==> config.mk <==
export PLATFORM = ihp-sg13g2
export DESIGN_NAME = irq_priority_ctrl
export DESIGN_NICKNAME = d
export VERILOG_FILES = /design/src/rtl/irq_pkg.sv /design/src/rtl/irq_priority_ctrl_penc.sv /design/src/rtl/irq_priority_ctrl.sv
export SDC_FILE = /design/constraint.sdc
export NUM_CORES = 1
export LEC_CHECK = 0
export BUFFER_PORTS_ARGS = -buffer_cell sg13g2_buf_2
export CELL_PAD_IN_SITES_DETAIL_PLACEMENT = 0
export CELL_PAD_IN_SITES_GLOBAL_PLACEMENT = 1
export CORE_UTILIZATION = 48
export DETAILED_ROUTE_END_ITERATION = 12
export HOLD_SLACK_MARGIN = 0.05
export PLACE_DENSITY_LB_ADDON = 0.08
export SLEW_MARGIN = 10
export SYNTH_ARGS = -nofsm -noshare
export SYNTH_HDL_FRONTEND = slang
export SYNTH_SLANG_ARGS = --single-unit
==> constraint.sdc <==
create_clock -name clk -period 2.2 [get_ports clk]
set_input_delay 0.22 -clock clk [delete_from_list [all_inputs] [get_ports clk]]
set_output_delay 0.22 -clock clk [all_outputs]
set_load 0.05 [all_outputs]
==> src/rtl/irq_pkg.sv <==
// Shared definitions for the interrupt priority controller.
//   N_REQ       : number of request lines
//   CODE_W      : width of the granted-line index
//   irq_state_t : grant FSM states (idle, interrupt asserted, one-cycle gap)
package irq_pkg;
    localparam int N_REQ  = 8;
    localparam int CODE_W = 3;

    typedef enum logic [1:0] {
        ST_IDLE   = 2'd0,
        ST_ASSERT = 2'd1,
        ST_GAP    = 2'd2
    } irq_state_t;
endpackage

==> src/rtl/irq_priority_ctrl_penc.sv <==
// Highest-set-bit encoder for an 8-bit vector.
//   in   : input vector, bit 7 has highest priority
//   code : index of the highest set bit (0 when in == 0)
//   z    : 1 when no bit of in is set
module PriorityEncode8 (
    input  logic [7:0] in,
    output logic [2:0] code,
    output logic       z
);
    always_comb begin
        code = 3'd0;
        // Ascending scan: the last (highest) set bit found wins.
        for (int i = 0; i < 8; i++) begin
            if (in[i]) begin
                code = 3'(i);
            end
        end
        z = (in == 8'h00);
    end
endmodule

==> src/rtl/irq_priority_ctrl.sv <==
// Eight-line interrupt priority controller.
// Asynchronous request lines are synchronised, rising edges are latched into
// pending bits, masked lines are filtered out and the highest remaining line
// is granted through a three-state handshake (IDLE -> ASSERT -> GAP).
//   clk      : rising-edge clock
//   rst_n    : asynchronous active-low reset
//   req      : asynchronous request lines, bit 7 highest priority
//   mask_wr  : load strobe for the mask register
//   mask_din : new mask value, 1 = line disabled
//   ack      : consumer acknowledge of the current interrupt
//   irq      : interrupt valid
//   irq_code : granted line index, valid while irq = 1
//   pending  : registered pending bits
//   mask     : registered mask
module irq_priority_ctrl
    import irq_pkg::*;
#(
    parameter int SYNC_STAGES = 2
) (
    input  logic                clk,
    input  logic                rst_n,
    input  logic [N_REQ-1:0]    req,
    input  logic                mask_wr,
    input  logic [N_REQ-1:0]    mask_din,
    input  logic                ack,
    output logic                irq,
    output logic [CODE_W-1:0]   irq_code,
    output logic [N_REQ-1:0]    pending,
    output logic [N_REQ-1:0]    mask
);
    // Synchroniser chain, stage-major: sync_reg[0] samples req directly.
    logic [N_REQ-1:0]  sync_reg [SYNC_STAGES];
    logic [N_REQ-1:0]  prev_reg;
    logic [N_REQ-1:0]  rise_reg;
    logic [N_REQ-1:0]  pending_reg;
    logic [N_REQ-1:0]  pending_next;
    logic [N_REQ-1:0]  mask_reg;
    logic [N_REQ-1:0]  masked;
    logic [N_REQ-1:0]  clr_vec;
    logic [CODE_W-1:0] enc_code;
    logic              enc_zero;
    logic              clr_en;
    irq_state_t        state_reg;
    irq_state_t        state_next;
    logic [CODE_W-1:0] code_reg;
    logic [CODE_W-1:0] code_next;

    generate
        for (genvar gi = 0; gi < SYNC_STAGES; gi++) begin : g_sync
            always_ff @(posedge clk or negedge rst_n) begin
                if (!rst_n) begin
                    sync_reg[gi] <= '0;
                end else if (gi == 0) begin
                    sync_reg[gi] <= req;
                end else begin
                    sync_reg[gi] <= sync_reg[(gi == 0) ? 0 : gi - 1];
                end
            end
        end
    endgenerate

    // Rising edge at the last synchroniser stage is registered once more
    // before it reaches the pending bits. prev_reg resets to 0, so a line
    // already high when reset releases is seen as a fresh rising edge.
    always_ff @(posedge clk or negedge rst_n) begin
        if (!rst_n) begin
            prev_reg <= '0;
            rise_reg <= '0;
        end else begin
            prev_reg <= sync_reg[SYNC_STAGES-1];
            rise_reg <= sync_reg[SYNC_STAGES-1] & ~prev_reg;
        end
    end

    assign masked = pending_reg & ~mask_reg;

    PriorityEncode8 u_penc (
        .in   (masked),
        .code (enc_code),
        .z    (enc_zero)
    );

    // Grant FSM: the code is latched on entry to ASSERT and held there, so
    // later pending or mask changes cannot alter the interrupt in flight.
    always_comb begin
        state_next = state_reg;
        code_next  = code_reg;
        clr_en     = 1'b0;
        case (state_reg)
            ST_IDLE: begin
                if (!enc_zero) begin
                    code_next  = enc_code;
                    state_next = ST_ASSERT;
                end
            end
            ST_ASSERT: begin
                if (ack) begin
                    clr_en     = 1'b1;
                    state_next = ST_GAP;
                end
            end
            ST_GAP: begin
                state_next = ST_IDLE;
            end
            default: begin
                state_next = ST_IDLE;
            end
        endcase
    end

    // A new rising edge on the same edge as the acknowledge clear keeps the
    // bit set, so the re-request is not lost.
    assign clr_vec      = clr_en ? (N_REQ'(1) << code_reg) : '0;
    assign pending_next = (pending_reg & ~clr_vec) | rise_reg;

    always_ff @(posedge clk or negedge rst_n) begin
        if (!rst_n) begin
            state_reg   <= ST_IDLE;
            code_reg    <= '0;
            pending_reg <= '0;
            mask_reg    <= '0;
        end else begin
            state_reg   <= state_next;
            code_reg    <= code_next;
            pending_reg <= pending_next;
            if (mask_wr) begin
                mask_reg <= mask_din;
            end
        end
    end

    assign irq      = (state_reg == ST_ASSERT);
    assign irq_code = code_reg;
    assign pending  = pending_reg;
    assign mask     = mask_reg;
endmodule

==> ihp-sg13g2_excerpts/config.mk <==
# Some lines of ihp-sg13g2/config.mk
# The design's config.mk overrides what is set with ?=.
export DONT_USE_CELLS += \
sg13g2_lgcp_1 \
sg13g2_sighold \
sg13g2_slgcp_1 \
sg13g2_dfrbp_2
export CORE_MARGIN ?= 17.5
export PLACE_DENSITY ?= 0.65
export MIN_ROUTING_LAYER    ?= Metal2
export MAX_ROUTING_LAYER    ?= Metal5
==> ihp-sg13g2_excerpts/tech.lef <==
# Some lines of ihp-sg13g2/lef/sg13g2_tech.lef
LAYER Metal1
  TYPE ROUTING ;
  DIRECTION HORIZONTAL ;
  PITCH 0.42 ;
  WIDTH 0.16 ;
END Metal1
LAYER Metal2
  TYPE ROUTING ;
  DIRECTION VERTICAL ;
  PITCH 0.48 ;
  WIDTH 0.20 ;
END Metal2
LAYER Metal3
  TYPE ROUTING ;
  DIRECTION HORIZONTAL ;
  PITCH 0.42 ;
  WIDTH 0.20 ;
END Metal3
LAYER Metal4
  TYPE ROUTING ;
  DIRECTION VERTICAL ;
  PITCH 0.48 ;
  WIDTH 0.20 ;
END Metal4
LAYER Metal5
  TYPE ROUTING ;
  DIRECTION HORIZONTAL ;
  PITCH 0.42 ;
  WIDTH 0.20 ;
END Metal5
# Some lines of ihp-sg13g2/lef/sg13g2_stdcell.lef
SITE CoreSite
  CLASS CORE ;
  SIZE 0.48 BY 3.78 ;
END CoreSite
==> ihp-sg13g2_excerpts/setRC.tcl <==
# Some lines of ihp-sg13g2/setRC.tcl
# Resistance in kohm and capacitance in pF, per um of wire. Final timing uses extracted values instead.
set_layer_rc -layer Metal2 -resistance 2.53519E-03 -capacitance 1.69121E-04
set_layer_rc -layer Metal3 -resistance 1.54329E-03 -capacitance 1.82832E-04
set_layer_rc -layer Metal4 -resistance 6.31424E-04 -capacitance 1.66454E-04
set_layer_rc -layer Metal5 -resistance 6.84051E-04 -capacitance 8.57431E-05
set_wire_rc -signal -resistance 2.07259E-03 -capacitance 1.73072E-04
set_wire_rc -clock -resistance 2.48603E-03 -capacitance 1.44812E-04
==> ihp-sg13g2_excerpts/cells.lib <==
/* An excerpt, not the whole library; the values are those that the flow read. It holds, for a
   selection of cell families, the type with the most instances after synthesis. It also covers part
   of the worst setup path after layout. Delay tables are given for some arcs of that path. Other
   cells, attributes and tables are omitted. */
/* ihp-sg13g2/lib/sg13g2_stdcell_typ_1p20V_25C.lib */
library (sg13g2_stdcell_typ_1p20V_25C) {
  delay_model : table_lookup;
  capacitive_load_unit (1,pf);
  leakage_power_unit : "1pW";
  time_unit : "1ns";
  voltage_unit : "1V";
  input_threshold_pct_fall : 50;
  input_threshold_pct_rise : 50;
  nom_temperature : 25;
  nom_voltage : 1.2;
  output_threshold_pct_fall : 50;
  output_threshold_pct_rise : 50;
  slew_lower_threshold_pct_fall : 20;
  slew_lower_threshold_pct_rise : 20;
  slew_upper_threshold_pct_fall : 80;
  slew_upper_threshold_pct_rise : 80;
  operating_conditions (sg13g2_stdcell_typ_1p20V_25C) {
    process : 1;
    temperature : 25;
    voltage : 1.2;
  }
  lu_table_template (TIMING_DELAY_7x7ds1) {
    variable_1 : input_net_transition;
    variable_2 : total_output_net_capacitance;
  }
  cell (sg13g2_dfrbpq_1) {
    area : 48.9888;
    cell_leakage_power : 510.516;
    pin (Q) {
      direction : "output";
      function : "IQ";
      timing () {
        related_pin : "CLK";
        timing_sense : non_unate;
        timing_type : rising_edge;
        cell_rise (TIMING_DELAY_7x7ds1) {
          index_1 ("0.0186, 0.0966, 0.174, 0.3294, 0.6408, 1.263, 2.5074");
          index_2 ("0.001, 0.0234, 0.039, 0.0648, 0.108, 0.18, 0.3");
          values ( \
            "0.156312, 0.221556, 0.264872, 0.336742, 0.456284, 0.655461, 0.98727", \
            "0.193883, 0.259702, 0.303134, 0.374646, 0.494267, 0.693571, 1.02603", \
            "0.219552, 0.28525, 0.328671, 0.400172, 0.519756, 0.718981, 1.05283", \
            "0.258003, 0.323679, 0.367198, 0.438686, 0.558207, 0.75734, 1.0894", \
            "0.313349, 0.378983, 0.422406, 0.494019, 0.613563, 0.812697, 1.14462", \
            "0.389671, 0.455303, 0.498808, 0.570266, 0.689911, 0.889149, 1.22102", \
            "0.492522, 0.55849, 0.601935, 0.673454, 0.793027, 0.992345, 1.32417" \
          );
        }
      }
    }
    pin (CLK) {
      direction : "input";
      capacitance : 0.00276968;
    }
    pin (D) {
      direction : "input";
      capacitance : 0.00141962;
    }
    pin (RESET_B) {
      direction : "input";
      capacitance : 0.00508666;
    }
    ff (IQ,IQN) {
      clear : "RESET_B'";
      clocked_on : "CLK";
      next_state : "D";
    }
  }
  cell (sg13g2_nand2_1) {
    area : 7.2576;
    cell_leakage_power : 81.2456;
    pin (Y) {
      direction : "output";
      function : "!(A*B)";
    }
    pin (A) {
      direction : "input";
      capacitance : 0.00288593;
    }
    pin (B) {
      direction : "input";
      capacitance : 0.00297812;
    }
  }
  cell (sg13g2_nand2b_1) {
    area : 9.072;
    pin (Y) {
      direction : "output";
      function : "!(!A_N*B)";
      timing () {
        related_pin : "A_N";
        timing_sense : positive_unate;
        timing_type : combinational;
        cell_rise (TIMING_DELAY_7x7ds1) {
          index_1 ("0.0186, 0.0966, 0.174, 0.3294, 0.6408, 1.263, 2.5074");
          index_2 ("0.001, 0.0234, 0.039, 0.0648, 0.108, 0.18, 0.3");
          values ( \
            "0.0520899, 0.117563, 0.161084, 0.23316, 0.35317, 0.5536, 0.887144", \
            "0.0854411, 0.151485, 0.195193, 0.267197, 0.387421, 0.587662, 0.921631", \
            "0.106475, 0.173123, 0.216762, 0.288729, 0.409, 0.609352, 0.943071", \
            "0.136113, 0.205001, 0.248552, 0.320037, 0.440378, 0.640785, 0.97438", \
            "0.176159, 0.251246, 0.294552, 0.365985, 0.48575, 0.68581, 1.01954", \
            "0.230913, 0.318409, 0.361631, 0.432675, 0.552261, 0.75204, 1.08467", \
            "0.301708, 0.409804, 0.456663, 0.529058, 0.649462, 0.848381, 1.18183" \
          );
        }
      }
    }
    pin (A_N) {
      direction : "input";
      capacitance : 0.00224218;
    }
    pin (B) {
      direction : "input";
      capacitance : 0.00302537;
    }
  }
  cell (sg13g2_nor2b_1) {
    area : 9.072;
    cell_leakage_power : 130.258;
    pin (Y) {
      direction : "output";
      function : "!(A+!B_N)";
    }
    pin (A) {
      direction : "input";
      capacitance : 0.00292348;
    }
    pin (B_N) {
      direction : "input";
      capacitance : 0.00226593;
    }
  }
}
After elaboration in Yosys (flattened, before gate mapping)
Index checks and enable logic that the tools add are counted.
{"block": "word_totals", "register_bits": 53, "in_bits": 20, "output_inout_bits": 20, "elab_cells": 37}
{"block": "op_classes", "n_eq_ne": 3, "shift": 1, "n_mux": 13, "bitwise": 8, "n_reduce_logical": 4}
{"op": "bitwise AND 8 bit", "count": 3}
{"op": "inverter 8 bit", "count": 3}
{"op": "two-way mux 3 bit", "count": 4}
{"op": "logical NOT 8 bit", "count": 1}
{"op": "two-way mux 2 bit", "count": 4}
{"op": "two-way mux 8 bit", "count": 1}
{"op": "OR 8 bit", "count": 1}
{"op": "<< shifter 1 x 3 -> 8 bit, first input constant", "count": 1}
{"op": "!= test 2 bit, second input constant", "count": 2}
{"op": "case mux 2 bit (2 select lines)", "count": 1}
{"op": "AND reduction 2 bit", "count": 2}
{"op": "two-way mux 1 bit", "count": 3}
{"op": "equality test 2 x 1 -> 1 bit, second input constant", "count": 1}
{"op": "logical NOT 2 bit", "count": 1}
{"op": "inverter 1 bit", "count": 1}

Logic depth before layout (Yosys ltp)
{"block": "depth", "ltp_word": 9, "mapped_depth": 4, "ltp_nobuf": 4}

Hierarchy
From an unflattened synthesis, not the netlist that was laid out.
{"block": "hier_totals", "cells_unflattened": 128, "area_unflattened_um2": 3382.0}
{"module": "irq_priority_ctrl", "instances": 1, "cells_per_inst": 116, "area_each_um2": 3264.1, "seq_area_each_um2": 2596.4}
{"module": "PriorityEncode8", "instances": 1, "cells_per_inst": 12, "area_each_um2": 117.9, "seq_area_each_um2": 0.0}

Worst setup path before layout
No wires, ideal clock.
{"block": "synth_timing", "kind": "flip-flop to flip-flop", "start": "register state_reg[0]", "end": "register pending_reg[3] (netlist: pending[3])", "setup_time_ns": 0.120, "arrival_ns": 1.055, "required_time_ns": 2.080, "slack_ns": 1.026, "path_stages_with_launch": 5, "n_path_buf": 0, "period_less_slack_ns": 1.174, "cell_sequence": "dfrbpq_1 nor2b_1 and3_1 nand3_1 a21o_1"}
{"block": "synth_via", "elab_chain_cells": 6}
{"item": "start: declaration", "line": "irq_priority_ctrl.sv:43", "source": "irq_state_t state_reg;"}
{"item": "start signal: assignment", "line": "irq_priority_ctrl.sv:123", "source": "state_reg <= state_next;"}
{"item": "equality test 2 x 1 -> 1 bit"}
{"item": "via irq", "line": "irq_priority_ctrl.sv:26", "source": "output logic irq,"}
{"item": "two-way mux 1 bit", "line": "irq_priority_ctrl.sv:89", "source": "case (state_reg)"}
{"item": "two-way mux 8 bit", "line": "irq_priority_ctrl.sv:113", "source": "assign clr_vec = clr_en ? (N_REQ'(1) << code_reg) : '0;"}
{"item": "inverter 8 bit", "line": "irq_priority_ctrl.sv:114", "source": "assign pending_next = (pending_reg & ~clr_vec) | rise_reg;"}
{"item": "bitwise AND 8 bit", "line": "irq_priority_ctrl.sv:114"}
{"item": "OR 8 bit", "line": "irq_priority_ctrl.sv:114"}
{"item": "via pending_next[3]", "line": "irq_priority_ctrl.sv:36", "source": "logic [N_REQ-1:0] pending_next;"}
{"item": "end signal: assignment", "line": "irq_priority_ctrl.sv:125", "source": "pending_reg <= pending_next;"}
{"item": "end: declaration", "line": "irq_priority_ctrl.sv:35", "source": "logic [N_REQ-1:0] pending_reg;"}
The timed path passes the listed nets, and every way through them passes these cells.
A chain may end at the register's enable or synchronous reset.

Worst setup path after layout
{"block": "layout_timing", "start": "register mask_reg[5] (netlist: mask[5])", "end": "register code_reg[2] (netlist: irq_code[2])"}
{"block": "layout_via", "elab_chain_cells": 5, "elab_cells_between_ends": 8, "cone_classes": "3 x mux; 3 x bitwise; 2 x reduce/logical"}
{"item": "start: declaration", "line": "irq_priority_ctrl.sv:37", "source": "logic [N_REQ-1:0] mask_reg;"}
{"item": "start signal: assignment", "line": "irq_priority_ctrl.sv:127", "source": "mask_reg <= mask_din;"}
{"item": "inverter 8 bit *", "line": "irq_priority_ctrl.sv:75", "source": "assign masked = pending_reg & ~mask_reg;"}
{"item": "bitwise AND 8 bit *", "line": "irq_priority_ctrl.sv:75"}
{"item": "logical NOT 8 bit or two-way mux 3 bit (tied branches)", "line": "irq_priority_ctrl_penc.sv:18, irq_priority_ctrl_penc.sv:14"}
{"item": "inverter 1 bit (no line) or two-way mux 3 bit (tied branches)"}
{"item": "AND reduction 2 bit (no line) or two-way mux 3 bit (tied branches)"}
{"item": "end signal: assignment", "line": "irq_priority_ctrl.sv:124", "source": "code_reg <= code_next;"}
{"item": "end: declaration", "line": "irq_priority_ctrl.sv:45", "source": "logic [CODE_W-1:0] code_reg;"}
Every way passes the cells marked *; elsewhere a longest branch is shown, timed or not.

The excerpt's cells in the synthesized netlist
{"lib_cell": "dfrbpq_1", "count": 53, "area_um2": 2596.4}
{"lib_cell": "nor2b_1", "count": 13, "area_um2": 117.9}
{"lib_cell": "nand2_1", "count": 10, "area_um2": 72.6}
{"lib_cell": "nand2b_1", "count": 7, "area_um2": 63.5}
{"lib_cell": "other types (14)", "count": 42, "area_um2": 493.4}
{"lib_cell": "all cells", "count": 125, "area_um2": 3343.9}

Slew, load and delay along the final worst setup path
With extracted wires. A load is pins plus wire; the timer also models wire resistance, so a delay can differ from the table's value at that load.
{"block": "layout_path_start", "kind": "flip-flop to flip-flop", "launch_clock_arrival_ns": 0.2289}
{"lib_cell": "dfrbpq_1", "pins": "CLK -> Q", "edge_in_out": "rise -> rise", "input_wire_delay_ns": 0.0000, "input_transition_ns": 0.0515, "fanout": 4, "output_load_pF": 0.0172, "cell_delay_ns": 0.2196, "t_out_ns": 0.4485}
{"lib_cell": "nand2b_1", "pins": "A_N -> Y", "edge_in_out": "rise -> rise", "input_wire_delay_ns": 0.0001, "input_transition_ns": 0.0779, "fanout": 1, "output_load_pF": 0.0040, "cell_delay_ns": 0.0864, "t_out_ns": 0.5350}
{"lib_cell": "nand4_1", "pins": "D -> Y", "edge_in_out": "rise -> fall", "input_wire_delay_ns": 0.0000, "input_transition_ns": 0.0386, "fanout": 2, "output_load_pF": 0.0108, "cell_delay_ns": 0.1680, "t_out_ns": 0.7030}
{"lib_cell": "o21ai_1", "pins": "A1 -> Y", "edge_in_out": "fall -> rise", "input_wire_delay_ns": 0.0001, "input_transition_ns": 0.1506, "fanout": 4, "output_load_pF": 0.0215, "cell_delay_ns": 0.2613, "t_out_ns": 0.9645}
{"lib_cell": "mux2_1", "pins": "S -> X", "edge_in_out": "rise -> fall", "input_wire_delay_ns": 0.0001, "input_transition_ns": 0.2439, "fanout": 1, "output_load_pF": 0.0021, "cell_delay_ns": 0.2103, "t_out_ns": 1.1749}
{"block": "layout_path_end", "arrival_ns": 1.1749, "required_time_ns": 2.3124, "slack_ns": 1.1375}

==> metrics.md <==
| Metric | Value |
|---|---|
| GRT overflow | 0 |
| CTS root buf | buf_4 |
| Core box area | 6590 um2 |
| Pre-CTS WS | 1090 ps |
| Vias per Instance | 5.54 |
| CTS tree | built |
| Max Root-Sink Buffers | 2 |
| Average size of a mapped cell | 26.8 um2 |
| GRT Overall Usage | 5.07% |
| Area Growth Syn to Fin | 18.7% |
| Top cells by area, synth | dfrbpq_1, mux2_1, nor2b_1 |
| RSZ-0062 raised after global routing | false |
| Max-fanout violation count | 0 |
| Max incr delay on CP | 260 ps |
| Main flop type after synthesis | dfrbpq_1 |
| Worst path slowest cell | o21ai_1 |
| Max FFs per register | 16 |
| Minimum clock period | 1060 ps |
| DIE HEIGHT | 118 um |
| Setup ws final | 1140 ps |
| Count leader, synth | dfrbpq_1 |
| Power Density | 551 nW/um2 |
| TNS Setup | 0 ps |
| Peak Freq | 941 MHz |
| Initial core utilization | 50.7% |
| Unique masters post-synth | 18 |
| Largest net degree at the start of global routing | 9 |
| Clock slew at reported path FFs | 50 ps |
| Setup crit end kind | flip-flop |
| Fin Clk Skew | 7.09 ps |
| Placed Instances | 172 |
| Lkg Pwr | 0.187 uW |
| Ant. Diodes | 0 |
| Nets | 207 |
| Synthesized cell area | 3340 um2 |
| Worst slew margin | 90.3% |
| Post-synth top area share | 77.6% |
| Tightest Pin Transition | 244 ps |
| Crit path DAT | 1170 ps |
| DRC viols | 0 |
| HPWL after DPL | 3590 um |
| Top Ports | 40 |
| Initial antenna violation count | 0 |
| Final Hold Fails | 0 |
| Crit Path Max Fanout | 4 |
| CTS Sinks | 53 |
| DIE AREA | 14000 um2 |
| Fin cells | 188 |
| Slew Viols, Final | 0 |
| Maximum vdd drop | 5.60 mV |
| Drt pass-1 iters | 4 |
| Wirelength per Cell | 24.8 um |
| CP required | 2310 ps |
| Worst skew pair latency | 230 ps |
| Tapcell count | 0 |
| Antenna Nets Post-Route | 0 |
| Final instance area | 3970 um2 |
| Cells along the critical path | nand2b_1 > nand4_1 > o21ai_1 > mux2_1 |
| Part of the cycle the worst path needs | 48.3% |
| Number of CTS-inserted buffers | 9 |
| Final estimated routing congestion in global placement | 0.472 |
| Leading area contributor after synthesis | dfrbpq_1 |
| HP Class | in2reg |
| Vias | 1041 |
| Post-Syn Instances | 125 |
| Crit path kind | reg2reg |
| Post-synthesis net count | 145 |
| Placed cell area | 3760 um2 |
| Initial drt markers | 50 |
| Synth top cells by count | dfrbpq_1, nor2b_1, nand2_1 |
| Setup Viol. Count Final | 0 |
| Vias in the first global route | 1145 |
| Die Width | 118 um |
| Synthesized flop and latch total | 53 |
| Port Buffer Count | 39 |
| Warnings from Yosys | 1 |
| Sequential cell area fraction in the yosys report | 77.6% |
| Max-Cap Viols | 0 |
| CTS resizes | 0 |
| Detailed Route WL | 4660 um |
| Global-route wire length before repair | 7420 um |
| Share of layout cells above drive strength 1 | 26.1% |
| # rows | 21 |
| H-tree depth | 3 |
| Status | completed |
| Type of origin of the critical path | flip-flop |
## cell usage in the layout, fill, tap and decap left out, types with 4 or more instances in the layout
cell | synthesis | routed
dfrbpq_1 | 53 | 53
buf_2 | 0 | 39
nor2b_1 | 13 | 13
nand2_1 | 10 | 10
mux2_1 | 9 | 9
buf_4 | 0 | 9
buf_1 | 1 | 9
a21o_1 | 8 | 8
inv_1 | 5 | 8
nand2b_1 | 7 | 7
o21ai_1 | 5 | 5
dlygate4sd3_1 | 0 | 4
## cell families (layout without fill, tap and decap cells)
group | count (synthesis) | after routing | share of synthesized area, %
muxes | 9 | 9 | 4.88
buffers and inverters | 6 | 69 | 1.03
AOI/OAI and AO/OA | 16 | 16 | 5.48
and+or+nand+nor | 41 | 41 | 11.0
DFF | 53 | 53 | 77.6
## critical path, delay by kind of cell (launching register included)
kind	cells	cell delay, ps
muxes	1	210
DFF	1	220
and+or+nand+nor	2	260
AOI/OAI and AO/OA	1	260
## metrics by stage
stage / utilization [%] / hold slack, ps / power, uW
finish: 60.2 / 81.8 / 2190
detailed placement: 57.0 / 184 / 1860
global route: 60.2 / 50.5 / 2280
floorplan: - / 184 / 1730
CTS: 59.2 / 68.8 / 2200
global placement: 57.0 / 185 / 1860
## worst paths after layout
kind | start | endpoint | slack (ps) | cells after the start
max | mask[5] | irq_code[2] | 1140 | 4
min | req[2] | sync_reg[10] | 80 | 1
max reg2reg | mask[5] | irq_code[2] | 1140 | 4
min reg2reg | sync_reg[13] | sync_reg[5] | 200 | 0
max in group asynchronous | rst_n | irq_code[1] | 1320 | 4
min in group asynchronous | rst_n | sync_reg[10] | 220 | 1
## layer usage
| layer | wire length (um) | track usage (%) | up-vias |
|---|---|---|---|
| Metal5 | 0 | 0 | - |
| Metal4 | 61 | 0 | 0 |
| Metal3 | 1860 | 7.45 | 11 |
| Metal2 | 2730 | 13.6 | 435 |
| Metal1 | - | - | 595 |
## what timing repair did
item,CTS,global route
hold buffers,0,4
hold endpoints to repair,0,4
setup buffers,0,0
## power by group
part | total [uW] | switching, uW | internal [uW]
combinational | 382 | 235 | 146
sequential | 1460 | 56.4 | 1410
clock | 344 | 189 | 155
total | 2190 | 481 | 1710
## layout make-up
cell class,count,area (um2)
clock buffers,9,131
clock inverters,3,16.3
fillers,325,2620
inverters,5,27.2
multi-input cells,66,713
flip-flops and latches,53,2600
repair buffers,52,484
Power figures use the tool's default switching activity.
